The PDK used here is IHP SG13G2 with a modified .lib file: the timing, capacitance and power values were changed, while the .lef, .gds and wire RC files are unchanged. All results below are for the modified .lib, and differ from what the original PDK gives.

File: src/rtl/firebird7_in_gate1_tessent_mbist_ijtag_driver.sv
// IJTAG initiator for the gate1 MBIST SIB/TDR segment: capture/shift/update scans, StableBlock polls and chain resets.
// Optional poll attempt limit with timeout flag: FIREBIRD7_IN_GATE1_MBIST_IJTAG_POLL_TIMEOUT_EN.
module firebird7_in_gate1_tessent_mbist_ijtag_driver #(
   parameter int unsigned MAX_LEN      = 8,
   parameter int unsigned RESET_CYCLES = 4,
   parameter int unsigned POLL_MAX     = 255
) (
   input  logic                         ijtag_tck,
   input  logic                         ijtag_rst,
   input  logic                         req,
   input  logic [1:0]                   req_op,
   input  logic [$clog2(MAX_LEN+1)-1:0] req_len,
   input  logic [MAX_LEN-1:0]           req_wdata,
   output logic                         ack,
   output logic                         busy,
   output logic [MAX_LEN-1:0]           rdata,
   output logic                         timeout,
   output logic                         ijtag_reset,
   output logic                         ijtag_sel,
   output logic                         ijtag_si,
   output logic                         ijtag_ce,
   output logic                         ijtag_se,
   output logic                         ijtag_ue,
   input  logic                         ijtag_so
);
   localparam int unsigned LW = $clog2(MAX_LEN + 1);
   localparam int unsigned IW = $clog2(MAX_LEN);
   localparam int unsigned RW = $clog2(RESET_CYCLES + 1);
   localparam logic [1:0] OP_SCAN = 2'd0;
   localparam logic [1:0] OP_POLL = 2'd1;
   localparam logic [1:0] OP_CRST = 2'd2;

   if (MAX_LEN < 2 || RESET_CYCLES < 1 || POLL_MAX < 1) begin : g_param_check
      $error("firebird7 ijtag driver: MAX_LEN >= 2, RESET_CYCLES >= 1 and POLL_MAX >= 1 required");
   end

   typedef enum logic [2:0] {S_IDLE, S_CAP, S_SHIFT, S_UPD, S_DONE, S_RST, S_GAP} state_t;

   state_t             state;
   logic               is_poll;
   logic               hold;
   logic [LW-1:0]      len;
   logic [LW-1:0]      len_eff;
   logic [IW-1:0]      idx;
   logic [RW-1:0]      rcnt;
   logic [MAX_LEN-1:0] wdata;
   logic [MAX_LEN-1:0] wsh;

`ifdef FIREBIRD7_IN_GATE1_MBIST_IJTAG_POLL_TIMEOUT_EN
   localparam int unsigned PW = $clog2(POLL_MAX + 1);
   logic [PW-1:0] attempts;
`else
   assign timeout = 1'b0;
`endif

   // Zero-length requests scan one bit; oversize requests are clamped to the register width.
   always_comb begin
      len_eff = req_len;
      if (req_len == '0)
         len_eff = LW'(1);
      else if (req_len > LW'(MAX_LEN))
         len_eff = LW'(MAX_LEN);
   end

   always_ff @(posedge ijtag_tck or posedge ijtag_rst) begin
      if (ijtag_rst) begin
         state       <= S_IDLE;
         ack         <= 1'b0;
         busy        <= 1'b0;
         rdata       <= '0;
         ijtag_reset <= 1'b0;
         ijtag_sel   <= 1'b0;
         ijtag_si    <= 1'b0;
         ijtag_ce    <= 1'b0;
         ijtag_se    <= 1'b0;
         ijtag_ue    <= 1'b0;
         is_poll     <= 1'b0;
         hold        <= 1'b0;
         len         <= '0;
         idx         <= '0;
         rcnt        <= '0;
         wdata       <= '0;
         wsh         <= '0;
`ifdef FIREBIRD7_IN_GATE1_MBIST_IJTAG_POLL_TIMEOUT_EN
         attempts    <= '0;
         timeout     <= 1'b0;
`endif
      end else begin
         // Outputs describe the state being entered; pulses default low every cycle.
         ack         <= 1'b0;
         ijtag_sel   <= 1'b0;
         ijtag_si    <= 1'b0;
         ijtag_ce    <= 1'b0;
         ijtag_se    <= 1'b0;
         ijtag_ue    <= 1'b0;
         ijtag_reset <= 1'b1;
         case (state)
            S_IDLE: begin
               if (req && !hold) begin
                  busy    <= 1'b1;
                  rdata   <= '0;
                  is_poll <= (req_op == OP_POLL);
                  idx     <= '0;
`ifdef FIREBIRD7_IN_GATE1_MBIST_IJTAG_POLL_TIMEOUT_EN
                  attempts <= '0;
                  timeout  <= 1'b0;
`endif
                  if (req_op == OP_POLL) begin
                     len   <= LW'(1);
                     wdata <= MAX_LEN'(1);
                     wsh   <= MAX_LEN'(1);
                  end else begin
                     len   <= len_eff;
                     wdata <= req_wdata;
                     wsh   <= req_wdata;
                  end
                  case (req_op)
                     OP_SCAN, OP_POLL: begin
                        state     <= S_CAP;
                        ijtag_sel <= 1'b1;
                        ijtag_ce  <= 1'b1;
                     end
                     OP_CRST: begin
                        state       <= S_RST;
                        rcnt        <= '0;
                        ijtag_reset <= 1'b0;
                     end
                     default: begin
                        state <= S_DONE;
                        ack   <= 1'b1;
                     end
                  endcase
               end else if (!req) begin
                  hold <= 1'b0;
               end
            end
            S_CAP: begin
               state     <= S_SHIFT;
               ijtag_sel <= 1'b1;
               ijtag_se  <= 1'b1;
               ijtag_si  <= wsh[0];
               wsh       <= wsh >> 1;
               idx       <= '0;
            end
            S_SHIFT: begin
               rdata[idx] <= ijtag_so;
               ijtag_sel  <= 1'b1;
               if (LW'(idx) == len - LW'(1)) begin
                  state    <= S_UPD;
                  ijtag_ue <= 1'b1;
               end else begin
                  idx      <= idx + IW'(1);
                  ijtag_se <= 1'b1;
                  ijtag_si <= wsh[0];
                  wsh      <= wsh >> 1;
               end
            end
            S_UPD: begin
               if (!is_poll || rdata[0]) begin
                  state <= S_DONE;
                  ack   <= 1'b1;
               end
`ifdef FIREBIRD7_IN_GATE1_MBIST_IJTAG_POLL_TIMEOUT_EN
               else if (attempts == PW'(POLL_MAX)) begin
                  state   <= S_DONE;
                  ack     <= 1'b1;
                  timeout <= 1'b1;
               end
`endif
               else begin
                  state     <= S_GAP;
                  ijtag_sel <= 1'b1;
`ifdef FIREBIRD7_IN_GATE1_MBIST_IJTAG_POLL_TIMEOUT_EN
                  attempts  <= attempts + PW'(1);
`endif
               end
            end
            S_GAP: begin
               state     <= S_CAP;
               ijtag_sel <= 1'b1;
               ijtag_ce  <= 1'b1;
               wsh       <= wdata;
            end
            S_RST: begin
               if (rcnt == RW'(RESET_CYCLES - 1)) begin
                  state <= S_DONE;
                  ack   <= 1'b1;
               end else begin
                  rcnt        <= rcnt + RW'(1);
                  ijtag_reset <= 1'b0;
               end
            end
            S_DONE: begin
               // A requester still holding req here must drop it before the next command is taken.
               state <= S_IDLE;
               busy  <= 1'b0;
               hold  <= req;
            end
            default: state <= S_IDLE;
         endcase
      end
   end
endmodule

File: config.mk
export PLATFORM = ihp-sg13g2
export DESIGN_NAME = firebird7_in_gate1_tessent_mbist_ijtag_driver
export DESIGN_NICKNAME = d
export VERILOG_FILES = /design/src/rtl/firebird7_in_gate1_tessent_mbist_ijtag_driver.sv
export SDC_FILE = /design/constraint.sdc
export NUM_CORES = 1
export LEC_CHECK = 0
export BUFFER_PORTS_ARGS = -buffer_cell sg13g2_buf_1
export CORE_ASPECT_RATIO = 0.6
export CORE_MARGIN = 24
export CORE_UTILIZATION = 57
export DETAILED_ROUTE_END_ITERATION = 10
export GPL_TIMING_DRIVEN = 0
export LIB_FILES = /design/modified/sg13g2_stdcell_typ_1p20V_25C.lib
export PLACE_DENSITY = 0.81
export SLEW_MARGIN = 25
export SYNTH_ARGS = -nofsm -noshare
export SYNTH_HDL_FRONTEND = slang
export SYNTH_SLANG_ARGS = --single-unit
File: constraint.sdc
create_clock -name ijtag_tck -period 2.9 [get_ports ijtag_tck]
set_clock_uncertainty 0.15 [all_clocks]
set_input_delay 0.29 -clock ijtag_tck [delete_from_list [all_inputs] [get_ports ijtag_tck]]
set_output_delay 0.29 -clock ijtag_tck [all_outputs]
set_load 0.1 [all_outputs]
File: ihp-sg13g2_excerpts/config.mk
# Excerpt of ihp-sg13g2/config.mk
# A value set with ?= is a default, which the design's own settings replace.
export DONT_USE_CELLS += \
sg13g2_lgcp_1 \
sg13g2_sighold \
sg13g2_slgcp_1 \
sg13g2_dfrbp_2
export IO_PLACER_V ?= Metal2
export IO_PLACER_H ?= Metal3
export MIN_ROUTING_LAYER    ?= Metal2
export MAX_ROUTING_LAYER    ?= Metal5
File: ihp-sg13g2_excerpts/tech.lef
# Excerpt of ihp-sg13g2/lef/sg13g2_tech.lef
LAYER Metal2
  TYPE ROUTING ;
  DIRECTION VERTICAL ;
  PITCH 0.48 ;
  WIDTH 0.20 ;
END Metal2
LAYER Metal3
  TYPE ROUTING ;
  DIRECTION HORIZONTAL ;
  PITCH 0.42 ;
  WIDTH 0.20 ;
END Metal3
LAYER Metal4
  TYPE ROUTING ;
  DIRECTION VERTICAL ;
  PITCH 0.48 ;
  WIDTH 0.20 ;
END Metal4
LAYER Metal5
  TYPE ROUTING ;
  DIRECTION HORIZONTAL ;
  PITCH 0.42 ;
  WIDTH 0.20 ;
END Metal5
# Excerpt of ihp-sg13g2/lef/sg13g2_stdcell.lef
SITE CoreSite
  CLASS CORE ;
  SIZE 0.48 BY 3.78 ;
END CoreSite
File: ihp-sg13g2_excerpts/setRC.tcl
# Excerpt of ihp-sg13g2/setRC.tcl
# Resistance in kohm and capacitance in pF, per um of wire. Final timing uses extracted values instead.
set_layer_rc -layer Metal2 -resistance 2.53519E-03 -capacitance 1.69121E-04
set_layer_rc -layer Metal3 -resistance 1.54329E-03 -capacitance 1.82832E-04
set_layer_rc -layer Metal4 -resistance 6.31424E-04 -capacitance 1.66454E-04
set_layer_rc -layer Metal5 -resistance 6.84051E-04 -capacitance 8.57431E-05
set_wire_rc -signal -resistance 2.07259E-03 -capacitance 1.73072E-04
set_wire_rc -clock -resistance 2.48603E-03 -capacitance 1.44812E-04
File: ihp-sg13g2_excerpts/modified/cells.lib
/* modified .lib (not the original values) */
/* Excerpt of the modified library that the flow read. It holds, for a selection of cell families,
   the type with the most instances after synthesis. It also covers part of the worst setup path
   after layout. Delay tables are given for some arcs of that path, cut to the rows and columns near
   its slews and loads. Where several tables fit an arc's edges, the slowest sets its delay; tables
   that set no delay on this path are left out. Further tables are examples, with their first few
   index points only. Other cells, attributes and tables are omitted. */
/* /design/modified/sg13g2_stdcell_typ_1p20V_25C.lib (modified) */
library (sg13g2_stdcell_typ_1p20V_25C) {
  delay_model : table_lookup;
  capacitive_load_unit (1,pf);
  leakage_power_unit : "1pW";
  time_unit : "1ns";
  voltage_unit : "1V";
  input_threshold_pct_fall : 50;
  input_threshold_pct_rise : 50;
  nom_voltage : 1.2;
  output_threshold_pct_fall : 50;
  output_threshold_pct_rise : 50;
  slew_lower_threshold_pct_fall : 20;
  slew_lower_threshold_pct_rise : 20;
  slew_upper_threshold_pct_fall : 80;
  slew_upper_threshold_pct_rise : 80;
  power_lut_template (POWER_7x7ds1) {
    variable_1 : input_transition_time;
    variable_2 : total_output_net_capacitance;
  }
  lu_table_template (TIMING_DELAY_7x7ds1) {
    variable_1 : input_net_transition;
    variable_2 : total_output_net_capacitance;
  }
  power_lut_template (passive_POWER_7x1ds1) {
    variable_1 : input_transition_time;
  }
  cell (sg13g2_a21oi_1) {
    area : 9.072;
    cell_leakage_power : 159.123;
    pin (Y) {
      direction : "output";
      function : "!((A1*A2)+B1)";
      max_capacitance : 0.3;
      timing () {
        related_pin : "A1";
        timing_sense : negative_unate;
        timing_type : combinational;
        cell_rise (TIMING_DELAY_7x7ds1) {
          index_1 ("0.0186, 0.0966");
          index_2 ("0.001, 0.0234");
          values ( \
            "0.0351826, 0.134027", \
            "0.0544859, 0.158371" \
          );
        }
      }
    }
    pin (A1) {
      direction : "input";
      capacitance : 0.00304406;
      rise_capacitance : 0.00301578;
      fall_capacitance : 0.00307234;
    }
    pin (A2) {
      direction : "input";
      capacitance : 0.00307998;
      rise_capacitance : 0.00312678;
      fall_capacitance : 0.00303319;
    }
    pin (B1) {
      direction : "input";
      capacitance : 0.00290707;
      rise_capacitance : 0.00297829;
      fall_capacitance : 0.00283587;
    }
  }
  cell (sg13g2_and2_1) {
    area : 9.072;
    cell_leakage_power : 110.088;
    pin (X) {
      direction : "output";
      function : "(A*B)";
      max_capacitance : 0.3;
      timing () {
        related_pin : "A";
        timing_sense : positive_unate;
        timing_type : combinational;
        cell_rise (TIMING_DELAY_7x7ds1) {
          index_1 ("0.0186, 0.0966");
          index_2 ("0.001, 0.0234, 0.039");
          values ( \
            "0.0722643, 0.147239, 0.194876", \
            "0.107351, 0.183387, 0.23094" \
          );
        }
      }
    }
    pin (A) {
      direction : "input";
      capacitance : 0.0029748;
      rise_capacitance : 0.00297691;
      fall_capacitance : 0.00297267;
    }
    pin (B) {
      direction : "input";
      capacitance : 0.00296726;
      rise_capacitance : 0.00302971;
      fall_capacitance : 0.00290481;
    }
  }
  cell (sg13g2_buf_1) {
    area : 7.2576;
    cell_leakage_power : 81.6346;
    pin (X) {
      direction : "output";
      function : "A";
      max_capacitance : 0.3;
      timing () {
        related_pin : "A";
        timing_sense : positive_unate;
        timing_type : combinational;
        cell_rise (TIMING_DELAY_7x7ds1) {
          index_1 ("0.0186, 0.0966");
          index_2 ("0.039, 0.0648");
          values ( \
            "0.224036, 0.325455", \
            "0.271954, 0.373213" \
          );
        }
      }
    }
    pin (A) {
      direction : "input";
      capacitance : 0.00328192;
      rise_capacitance : 0.00332446;
      fall_capacitance : 0.00323937;
    }
  }
  cell (sg13g2_buf_4) {
    area : 14.5152;
    pin (X) {
      direction : "output";
      function : "A";
      max_capacitance : 1.2;
      timing () {
        related_pin : "A";
        timing_sense : positive_unate;
        timing_type : combinational;
        cell_rise (TIMING_DELAY_7x7ds1) {
          index_1 ("0.0966, 0.174");
          index_2 ("0.001, 0.0936, 0.156");
          values ( \
            "0.158712, 0.266989, 0.328737", \
            "0.200317, 0.312081, 0.373591" \
          );
        }
      }
    }
    pin (A) {
      direction : "input";
      capacitance : 0.00536812;
      rise_capacitance : 0.00559584;
      fall_capacitance : 0.00514041;
    }
  }
  cell (sg13g2_dfrbpq_1) {
    area : 48.9888;
    cell_leakage_power : 576.883;
    pin (Q) {
      direction : "output";
      function : "IQ";
      max_capacitance : 0.3;
      timing () {
        related_pin : "CLK";
        timing_sense : non_unate;
        timing_type : rising_edge;
        cell_rise (TIMING_DELAY_7x7ds1) {
          index_1 ("0.0186, 0.0966");
          index_2 ("0.001, 0.0234, 0.039");
          values ( \
            "0.179759, 0.254789, 0.304603", \
            "0.222965, 0.298657, 0.348604" \
          );
        }
      }
    }
    pin (CLK) {
      direction : "input";
      capacitance : 0.00407143;
      rise_capacitance : 0.00436494;
      fall_capacitance : 0.00372899;
      internal_power () {
        rise_power (passive_POWER_7x1ds1) {
          index_1 ("0.0186, 0.0966");
          values ( \
            "0.0106049, 0.0102341" \
          );
        }
      }
    }
    pin (D) {
      direction : "input";
      capacitance : 0.00208684;
      rise_capacitance : 0.00207201;
      fall_capacitance : 0.00210169;
    }
    pin (RESET_B) {
      direction : "input";
      capacitance : 0.00747739;
      rise_capacitance : 0.00749199;
      fall_capacitance : 0.00746522;
    }
    ff (IQ,IQN) {
      clear : "RESET_B'";
      clocked_on : "CLK";
      next_state : "D";
    }
  }
  cell (sg13g2_inv_1) {
    area : 5.4432;
    cell_leakage_power : 50.4026;
    pin (Y) {
      direction : "output";
      function : "!(A)";
      max_capacitance : 0.3;
      timing () {
        related_pin : "A";
        timing_sense : negative_unate;
        timing_type : combinational;
        cell_rise (TIMING_DELAY_7x7ds1) {
          index_1 ("0.0186, 0.0966, 0.174");
          index_2 ("0.001, 0.0234");
          values ( \
            "0.0248833, 0.102725", \
            "0.0481984, 0.154129", \
            "0.0598458, 0.194846" \
          );
        }
      }
    }
    pin (A) {
      direction : "input";
      capacitance : 0.00321154;
      rise_capacitance : 0.0032695;
      fall_capacitance : 0.0031536;
    }
  }
  cell (sg13g2_mux2_2) {
    area : 19.9584;
    cell_leakage_power : 337.128;
    pin (X) {
      direction : "output";
      function : "(!S*A0)+(S*A1)";
      max_capacitance : 0.6;
      timing () {
        related_pin : "A0";
        timing_sense : positive_unate;
        timing_type : combinational;
        cell_rise (TIMING_DELAY_7x7ds1) {
          index_1 ("0.0186, 0.0966, 0.174");
          index_2 ("0.001, 0.0468, 0.078");
          values ( \
            "0.0657083, 0.122466, 0.154741", \
            "0.093213, 0.150298, 0.182519", \
            "0.113195, 0.171478, 0.203689" \
          );
        }
      }
    }
    pin (A0) {
      direction : "input";
      capacitance : 0.00285524;
      rise_capacitance : 0.0028959;
      fall_capacitance : 0.00281458;
    }
    pin (A1) {
      direction : "input";
      capacitance : 0.00296153;
      rise_capacitance : 0.00300233;
      fall_capacitance : 0.00292073;
    }
    pin (S) {
      direction : "input";
      capacitance : 0.00519345;
      rise_capacitance : 0.00524126;
      fall_capacitance : 0.00514562;
    }
  }
  cell (sg13g2_nand2_1) {
    area : 7.2576;
    cell_leakage_power : 73.9335;
    pin (Y) {
      direction : "output";
      function : "!(A*B)";
      max_capacitance : 0.3;
      internal_power () {
        related_pin : "B";
        rise_power (POWER_7x7ds1) {
          index_1 ("0.0186, 0.0966");
          index_2 ("0.001, 0.0234");
          values ( \
            "0.00145779, 0.00156805", \
            "0.00134379, 0.00146632" \
          );
        }
      }
    }
    pin (A) {
      direction : "input";
      capacitance : 0.00369399;
      rise_capacitance : 0.00374738;
      fall_capacitance : 0.0036406;
    }
    pin (B) {
      direction : "input";
      capacitance : 0.00381199;
      rise_capacitance : 0.00396292;
      fall_capacitance : 0.00366106;
    }
  }
  cell (sg13g2_nand3_1) {
    area : 9.072;
    pin (Y) {
      direction : "output";
      function : "!(A*B*C)";
      max_capacitance : 0.3;
      timing () {
        related_pin : "B";
        timing_sense : negative_unate;
        timing_type : combinational;
        cell_fall (TIMING_DELAY_7x7ds1) {
          index_1 ("0.174, 0.3294");
          index_2 ("0.001, 0.0234");
          values ( \
            "0.0858288, 0.226604", \
            "0.106392, 0.274589" \
          );
        }
      }
    }
    pin (A) {
      direction : "input";
      capacitance : 0.00368611;
      rise_capacitance : 0.00373215;
      fall_capacitance : 0.00364006;
    }
    pin (B) {
      direction : "input";
      capacitance : 0.00385215;
      rise_capacitance : 0.00398708;
      fall_capacitance : 0.00371721;
    }
    pin (C) {
      direction : "input";
      capacitance : 0.00381334;
      rise_capacitance : 0.00396832;
      fall_capacitance : 0.00365836;
    }
  }
  cell (sg13g2_nor2_1) {
    area : 7.2576;
    cell_leakage_power : 62.1926;
    pin (Y) {
      direction : "output";
      function : "!(A+B)";
      max_capacitance : 0.3;
    }
    pin (A) {
      direction : "input";
      capacitance : 0.00322312;
      rise_capacitance : 0.00319291;
      fall_capacitance : 0.00325333;
    }
    pin (B) {
      direction : "input";
      capacitance : 0.0030942;
      rise_capacitance : 0.00317234;
      fall_capacitance : 0.00301606;
    }
  }
  cell (sg13g2_nor2_2) {
    area : 10.8864;
    pin (Y) {
      direction : "output";
      function : "!(A+B)";
      max_capacitance : 0.3;
      timing () {
        related_pin : "B";
        timing_sense : negative_unate;
        timing_type : combinational;
        cell_fall (TIMING_DELAY_7x7ds1) {
          index_1 ("0.174, 0.3294");
          index_2 ("0.039, 0.0648, 0.108");
          values ( \
            "0.125939, 0.160522, 0.210245", \
            "0.167805, 0.213424, 0.274904" \
          );
        }
      }
    }
    pin (A) {
      direction : "input";
      capacitance : 0.00615152;
      rise_capacitance : 0.00610306;
      fall_capacitance : 0.00619998;
    }
    pin (B) {
      direction : "input";
      capacitance : 0.00594058;
      rise_capacitance : 0.00609619;
      fall_capacitance : 0.00578496;
    }
  }
  cell (sg13g2_o21ai_1) {
    area : 9.072;
    cell_leakage_power : 87.3816;
    pin (Y) {
      direction : "output";
      function : "!((A1+A2)*B1)";
      max_capacitance : 0.3;
      timing () {
        related_pin : "B1";
        timing_sense : negative_unate;
        timing_type : combinational;
        when : "(!A1 * A2)";
        cell_rise (TIMING_DELAY_7x7ds1) {
          index_1 ("0.0186, 0.0966");
          index_2 ("0.001, 0.0234");
          values ( \
            "0.0191342, 0.07582", \
            "0.0364942, 0.107497" \
          );
        }
      }
      internal_power () {
        related_pin : "B1";
        rise_power (POWER_7x7ds1) {
          index_1 ("0.0186, 0.0966, 0.174");
          index_2 ("0.001, 0.0234");
          values ( \
            "0.00222672, 0.00290197", \
            "0.00202507, 0.00259164", \
            "0.00222003, 0.00240144" \
          );
        }
      }
    }
    pin (A1) {
      direction : "input";
      capacitance : 0.0034727;
      rise_capacitance : 0.00356811;
      fall_capacitance : 0.00337729;
    }
    pin (A2) {
      direction : "input";
      capacitance : 0.00344082;
      rise_capacitance : 0.00363337;
      fall_capacitance : 0.00324827;
    }
    pin (B1) {
      direction : "input";
      capacitance : 0.00330592;
      rise_capacitance : 0.00339861;
      fall_capacitance : 0.00321323;
    }
  }
  cell (sg13g2_or2_1) {
    area : 9.072;
    cell_leakage_power : 83.8734;
    pin (X) {
      direction : "output";
      function : "(A+B)";
      max_capacitance : 0.3;
      timing () {
        related_pin : "A";
        timing_sense : positive_unate;
        timing_type : combinational;
        cell_rise (TIMING_DELAY_7x7ds1) {
          index_1 ("0.0186, 0.0966");
          index_2 ("0.001, 0.0234, 0.039");
          values ( \
            "0.0462207, 0.10032, 0.135935", \
            "0.0766949, 0.131223, 0.166881" \
          );
        }
      }
    }
    pin (A) {
      direction : "input";
      capacitance : 0.00246875;
      rise_capacitance : 0.0024593;
      fall_capacitance : 0.00247819;
    }
    pin (B) {
      direction : "input";
      capacitance : 0.00229712;
      rise_capacitance : 0.00234896;
      fall_capacitance : 0.00224527;
    }
  }
  cell (sg13g2_tielo) {
    area : 7.2576;
    cell_leakage_power : 61.3189;
    pin (L_LO) {
      direction : "output";
      function : "0";
    }
  }
  cell (sg13g2_xnor2_1) {
    area : 14.5152;
    cell_leakage_power : 136.337;
    pin (Y) {
      direction : "output";
      function : "!(A^B)";
      max_capacitance : 0.3;
      timing () {
        related_pin : "A";
        timing_sense : non_unate;
        timing_type : combinational;
        cell_rise (TIMING_DELAY_7x7ds1) {
          index_1 ("0.0186, 0.0966");
          index_2 ("0.001, 0.0234, 0.039");
          values ( \
            "0.0641874, 0.21997, 0.326089", \
            "0.0966866, 0.257928, 0.364477" \
          );
        }
      }
    }
    pin (A) {
      direction : "input";
      capacitance : 0.00680237;
      rise_capacitance : 0.00684253;
      fall_capacitance : 0.00676221;
    }
    pin (B) {
      direction : "input";
      capacitance : 0.00615686;
      rise_capacitance : 0.00618263;
      fall_capacitance : 0.00613108;
    }
  }
}
Results with the modified .lib:
# [The excerpt's cells in the synthesized netlist]
[synth_cells_by_type] lib_cell="dfrbpq_1" count=47 total_area_um2=2302.5
[synth_cells_by_type] lib_cell="o21ai_1" count=42 total_area_um2=381.0
[synth_cells_by_type] lib_cell="nand2_1" count=34 total_area_um2=246.8
[synth_cells_by_type] lib_cell="nor2_1" count=23 total_area_um2=166.9
[synth_cells_by_type] lib_cell="a21oi_1" count=14 total_area_um2=127.0
[synth_cells_by_type] lib_cell="nand3_1" count=12 total_area_um2=108.9
[synth_cells_by_type] lib_cell="inv_1" count=10 total_area_um2=54.4
[synth_cells_by_type] lib_cell="mux2_2" count=7 total_area_um2=139.7
[synth_cells_by_type] lib_cell="buf_1" count=5 total_area_um2=36.3
[synth_cells_by_type] lib_cell="buf_4" count=4 total_area_um2=58.1
[synth_cells_by_type] lib_cell="and2_1" count=4 total_area_um2=36.3
[synth_cells_by_type] lib_cell="nor2_2" count=2 total_area_um2=21.8
[synth_cells_by_type] lib_cell="or2_1" count=2 total_area_um2=18.1
[synth_cells_by_type] lib_cell="xnor2_1" count=1 total_area_um2=14.5
[synth_cells_by_type] lib_cell="tielo" count=1 total_area_um2=7.3
[synth_cells_by_type] lib_cell="other types (16)" count=69 total_area_um2=791.0
[synth_cells_by_type] lib_cell="total" count=277 total_area_um2=4510.5

# [Cell delays on the worst setup path of the routed design]
# Extracted parasitics: loads include the wires, and delays are computed at the effective capacitance, not at the whole load.
[layout_launch] path_kind="register to register" launch_clock_arrival_ns=0.3830
[layout_arcs] lib_cell="dfrbpq_1" arc="CLK to Q" edge_in_out="rise to rise" input_wire_delay_ns=0.0000 input_slew_ns=0.0786 load_pF=0.0187 cell_delay_ns=0.2725
[layout_arcs] lib_cell="buf_8" arc="A to X" edge_in_out="rise to rise" input_wire_delay_ns=0.0003 input_slew_ns=0.0962 load_pF=0.0128 cell_delay_ns=0.1384
[layout_arcs] lib_cell="buf_1" arc="A to X" edge_in_out="rise to rise" input_wire_delay_ns=0.0001 input_slew_ns=0.0332 load_pF=0.0410 cell_delay_ns=0.2407
[layout_arcs] lib_cell="nor2_2" arc="B to Y" edge_in_out="rise to fall" input_wire_delay_ns=0.0002 input_slew_ns=0.2427 load_pF=0.0435 cell_delay_ns=0.1508
[layout_arcs] lib_cell="nand2_2" arc="A to Y" edge_in_out="fall to rise" input_wire_delay_ns=0.0008 input_slew_ns=0.1052 load_pF=0.0614 cell_delay_ns=0.1365
[layout_arcs] lib_cell="buf_4" arc="A to X" edge_in_out="rise to rise" input_wire_delay_ns=0.0015 input_slew_ns=0.1234 load_pF=0.0215 cell_delay_ns=0.1973
[layout_arcs] lib_cell="buf_1" arc="A to X" edge_in_out="rise to rise" input_wire_delay_ns=0.0001 input_slew_ns=0.0586 load_pF=0.0514 cell_delay_ns=0.2968
[layout_arcs] lib_cell="nand3_1" arc="B to Y" edge_in_out="rise to fall" input_wire_delay_ns=0.0006 input_slew_ns=0.3011 load_pF=0.0041 cell_delay_ns=0.1251
[layout_arcs] lib_cell="o21ai_1" arc="B1 to Y" edge_in_out="fall to rise" input_wire_delay_ns=0.0000 input_slew_ns=0.0825 load_pF=0.0059 cell_delay_ns=0.0484
[layout_path_end] arrival_ns=1.9934 t_required_ns=2.9937 setup_slack_ns=1.0004

Results with the modified .lib:
==> run metrics <==
Critical Path Sink Type flop; CP max FO 8; register area share after synthesis around half; wire length on Metal2 4218 um; clock latency at the later pin of the worst-skew pair between 0.3 and 0.4 ns; Synth top area share 51.05%; die width ~160 um; Primary FF master, synth dfrbpq_1; Max Clk Rate between 500 and 600 MHz; initial antenna violation count 0; CTS root buf buf_4; grt total ovfl 0; crit start category flop; core region area 7372 um^2; maximum VDD drop between 9000 and 10000 uV; power density over the cells 532.2 nW/um^2; area leader, netlist dfrbpq_1; number of port buffers 33; row count 17; first-pass GRT wire length about 15000 um; worst-margin pin slew 0.6039 ns; drt initial violations between 100 and 150; Layout Nets 376; crit-path cells buf_8 -> buf_1 -> nor2_2 -> nand2_2 -> buf_4 -> buf_1 -> nand3_1 -> o21ai_1; Post-Syn Nets 295; slowest stage cell, crit path buf_1; CTS Buf Count 9; Placer Congestion 0.4979; share of cells above drive strength 1 around 8.7%; Synth Instances approximately 280; fin cells 357; setup_tns 0 ns; GRT Overall Usage roughly 6.7%; status finished, final reports clean; tap cell count 0; H-tree depth 3; max-fanout violation count 0; Hold/Removal Path Class in -> reg; n_diodes 0; post-synthesis register bit count between 40 and 50; largest cells by area after synthesis dfrbpq_1 51%, o21ai_1 8.4%, nand2_1 5.5%, nor2_1 3.7%, nand2b_1 3.2%; CP dominant cell by count buf_1; leakage ~0.16 uW; Ys Warns 1; largest net degree at the start of global routing 9; arrival time at the worst endpoint just under 2 ns; fin crit share 65.50%; clock-pin slew on the worst setup and hold paths 0.08 ns; max-slew violations 0; Distinct cells, synth 31; RSZ-0062 raised after global routing no; Layout area overhead 17.18%; Initial Utilization between 60% and 70%; Metal3 routed WL 4422 um; Routed wire per std cell 25.22 um; vias in the first global route between 2000 and 2500; mean number of vias per cell between 6 and 7; 1st-pass router iterations 4; drt drc 0; most common cell in the netlist dfrbpq_1; routed length on Metal4 roughly 360 um; die area 19040 um^2; leading cell types by count after synthesis 47 x dfrbpq_1, 42 x o21ai_1, 34 x nand2_1, 23 x nor2_1, 16 x nand2b_1; num ports 35; Num Clock Sinks 47; final WL between 9000 and 10000 um; Critical Path RT ~3 ns; post-CTS setup buffer count 0; Post-CTS Hold Buffers 12; DP Wirelength approximately 7000 um; CTS tree done; Setup CP Type reg -> reg; antenna-violating nets left 0; Final Setup Violations 0; synthesized cell area between 4000 and 5000 um^2; crit-path max cell delay approximately 0.3 ns; dpl cells between 300 and 400; post-cts resize count 0; Bufs and invs on worst path 4; max cap viols 0; final hold vios 0; syn avg cell area 16.28 um^2; Top delay family on crit path buffers and inverters; die height 116.9 um; Slew headroom roughly 76%; Vias ~2300; Tmin final between 1.5 and 2 ns; largest buffer count on any clock path 2
-- placed cells by master, fill, tap and decap left out, types with 2 or more instances in the layout --
| cell | synthesis | layout |
|---|---|---|
| nand2b_1 | 16 | 16 |
| nor3_1 | 9 | 9 |
| o21ai_1 | 42 | 42 |
| a21oi_1 | 14 | 14 |
| buf_2 | 3 | 4 |
| and4_1 | 2 | 2 |
| mux2_2 | 7 | 7 |
| buf_8 | 2 | 2 |
| a22oi_1 | 3 | 3 |
| a221oi_1 | 7 | 7 |
| nor2_1 | 23 | 23 |
| nor2_2 | 2 | 2 |
| or2_1 | 2 | 2 |
| nand2_1 | 34 | 34 |
| nand3b_1 | 3 | 3 |
| buf_4 | 4 | 13 |
| and2_1 | 4 | 4 |
| nand4_1 | 2 | 2 |
| buf_1 | 5 | 61 |
| nand3_1 | 12 | 12 |
| mux2_1 | 4 | 4 |
| inv_1 | 10 | 10 |
| a21o_1 | 5 | 5 |
| nor2b_1 | 9 | 9 |
| dfrbpq_1 | 47 | 47 |
| dlygate4sd3_1 | 0 | 14 |
-- layout make-up --
class / count / area (um^2)
flip-flops and latches: 47 / 2302
fillers: 345 / 2087
multi-input cells: 205 / 1978
repair buffers: 70 / 635.0
plain buffers: 14 / 168.7
clock buffers: 10 / 139.7
inverters: 10 / 54.43
tie cells: 1 / 7.258
-- tightest hold or removal path: cells and delay by family --
| kind | cells | cell delay (ns) |
|---|---|---|
| and+or+nand+nor | 2 | 0.10 |
| buffers and inverters | 1 | 0.14 |
-- final timing paths --
| path | slack, ns | cells past startpoint | startpoint | end |
|---|---|---|---|---|
| max | 1.00 | 8 | state[1] | rdata[0] |
| min | 0.03 | 3 | req_op[1] | state[2] |
| max reg2reg | 1.00 | 8 | state[1] | rdata[0] |
| min reg2reg | 0.16 | 2 | hold | hold |
| max in group asynchronous | 1.50 | 5 | ijtag_rst | rcnt[1] |
| min in group asynchronous | 0.50 | 4 | ijtag_rst | wsh[7] |
-- where the power goes --
part	switching [uW]	total, uW	internal (uW)
clock network	178	301	123
logic	756	1220	465
registers	111	1290	1180
-- through the flow --
step / hold WS, ns / setup slack, ns / area, um^2 / power (uW) / utilization, %
2_1_floorplan: 0.1229 / 0.7315 / 4511 / 2247 / -
3_3_place_gp: 0.1322 / 0.2656 / 4750 / 2443 / 64.44
3_5_place_dp: 0.1384 / 1.066 / 4917 / 2510 / 66.70
4_1_cts: 0.0003735 / 1.022 / 5253 / 2811 / 71.25
5_1_grt: 0.006464 / 0.8948 / 5285 / 2964 / 71.70
6_report: 0.03018 / 1.000 / 5285 / 2813 / 71.70
-- state kept, by name (all words and copies together), names as in the netlist --
register     flops
wsh              8
ijtag_ue         1
ijtag_ce         1
ijtag_reset      1
wdata            8
state            3
ijtag_se         1
idx              3
hold             1
busy             1
len              4
is_poll          1
rcnt             3
ack              1
rdata            8
ijtag_si         1
ijtag_sel        1
-- cells by family after synthesis --
group	share of synthesized area, %
AOI/OAI and AO/OA	15.97
xor gates and xnor gates	0.3218
buffers and inverters	4.948
DFF	51.05
muxes	4.706
other	0.1609
and+or+nand+nor	22.85
-- metal layers --
layer	GRT usage [%]	vias up	share of wire, %
Metal5	0	-	0
Metal4	0	0	4.0
Metal3	11.90	79	49
Metal2	15.25	1031	47
Metal1	-	1158	-
Note: power is estimated with default switching activity, not from simulation.
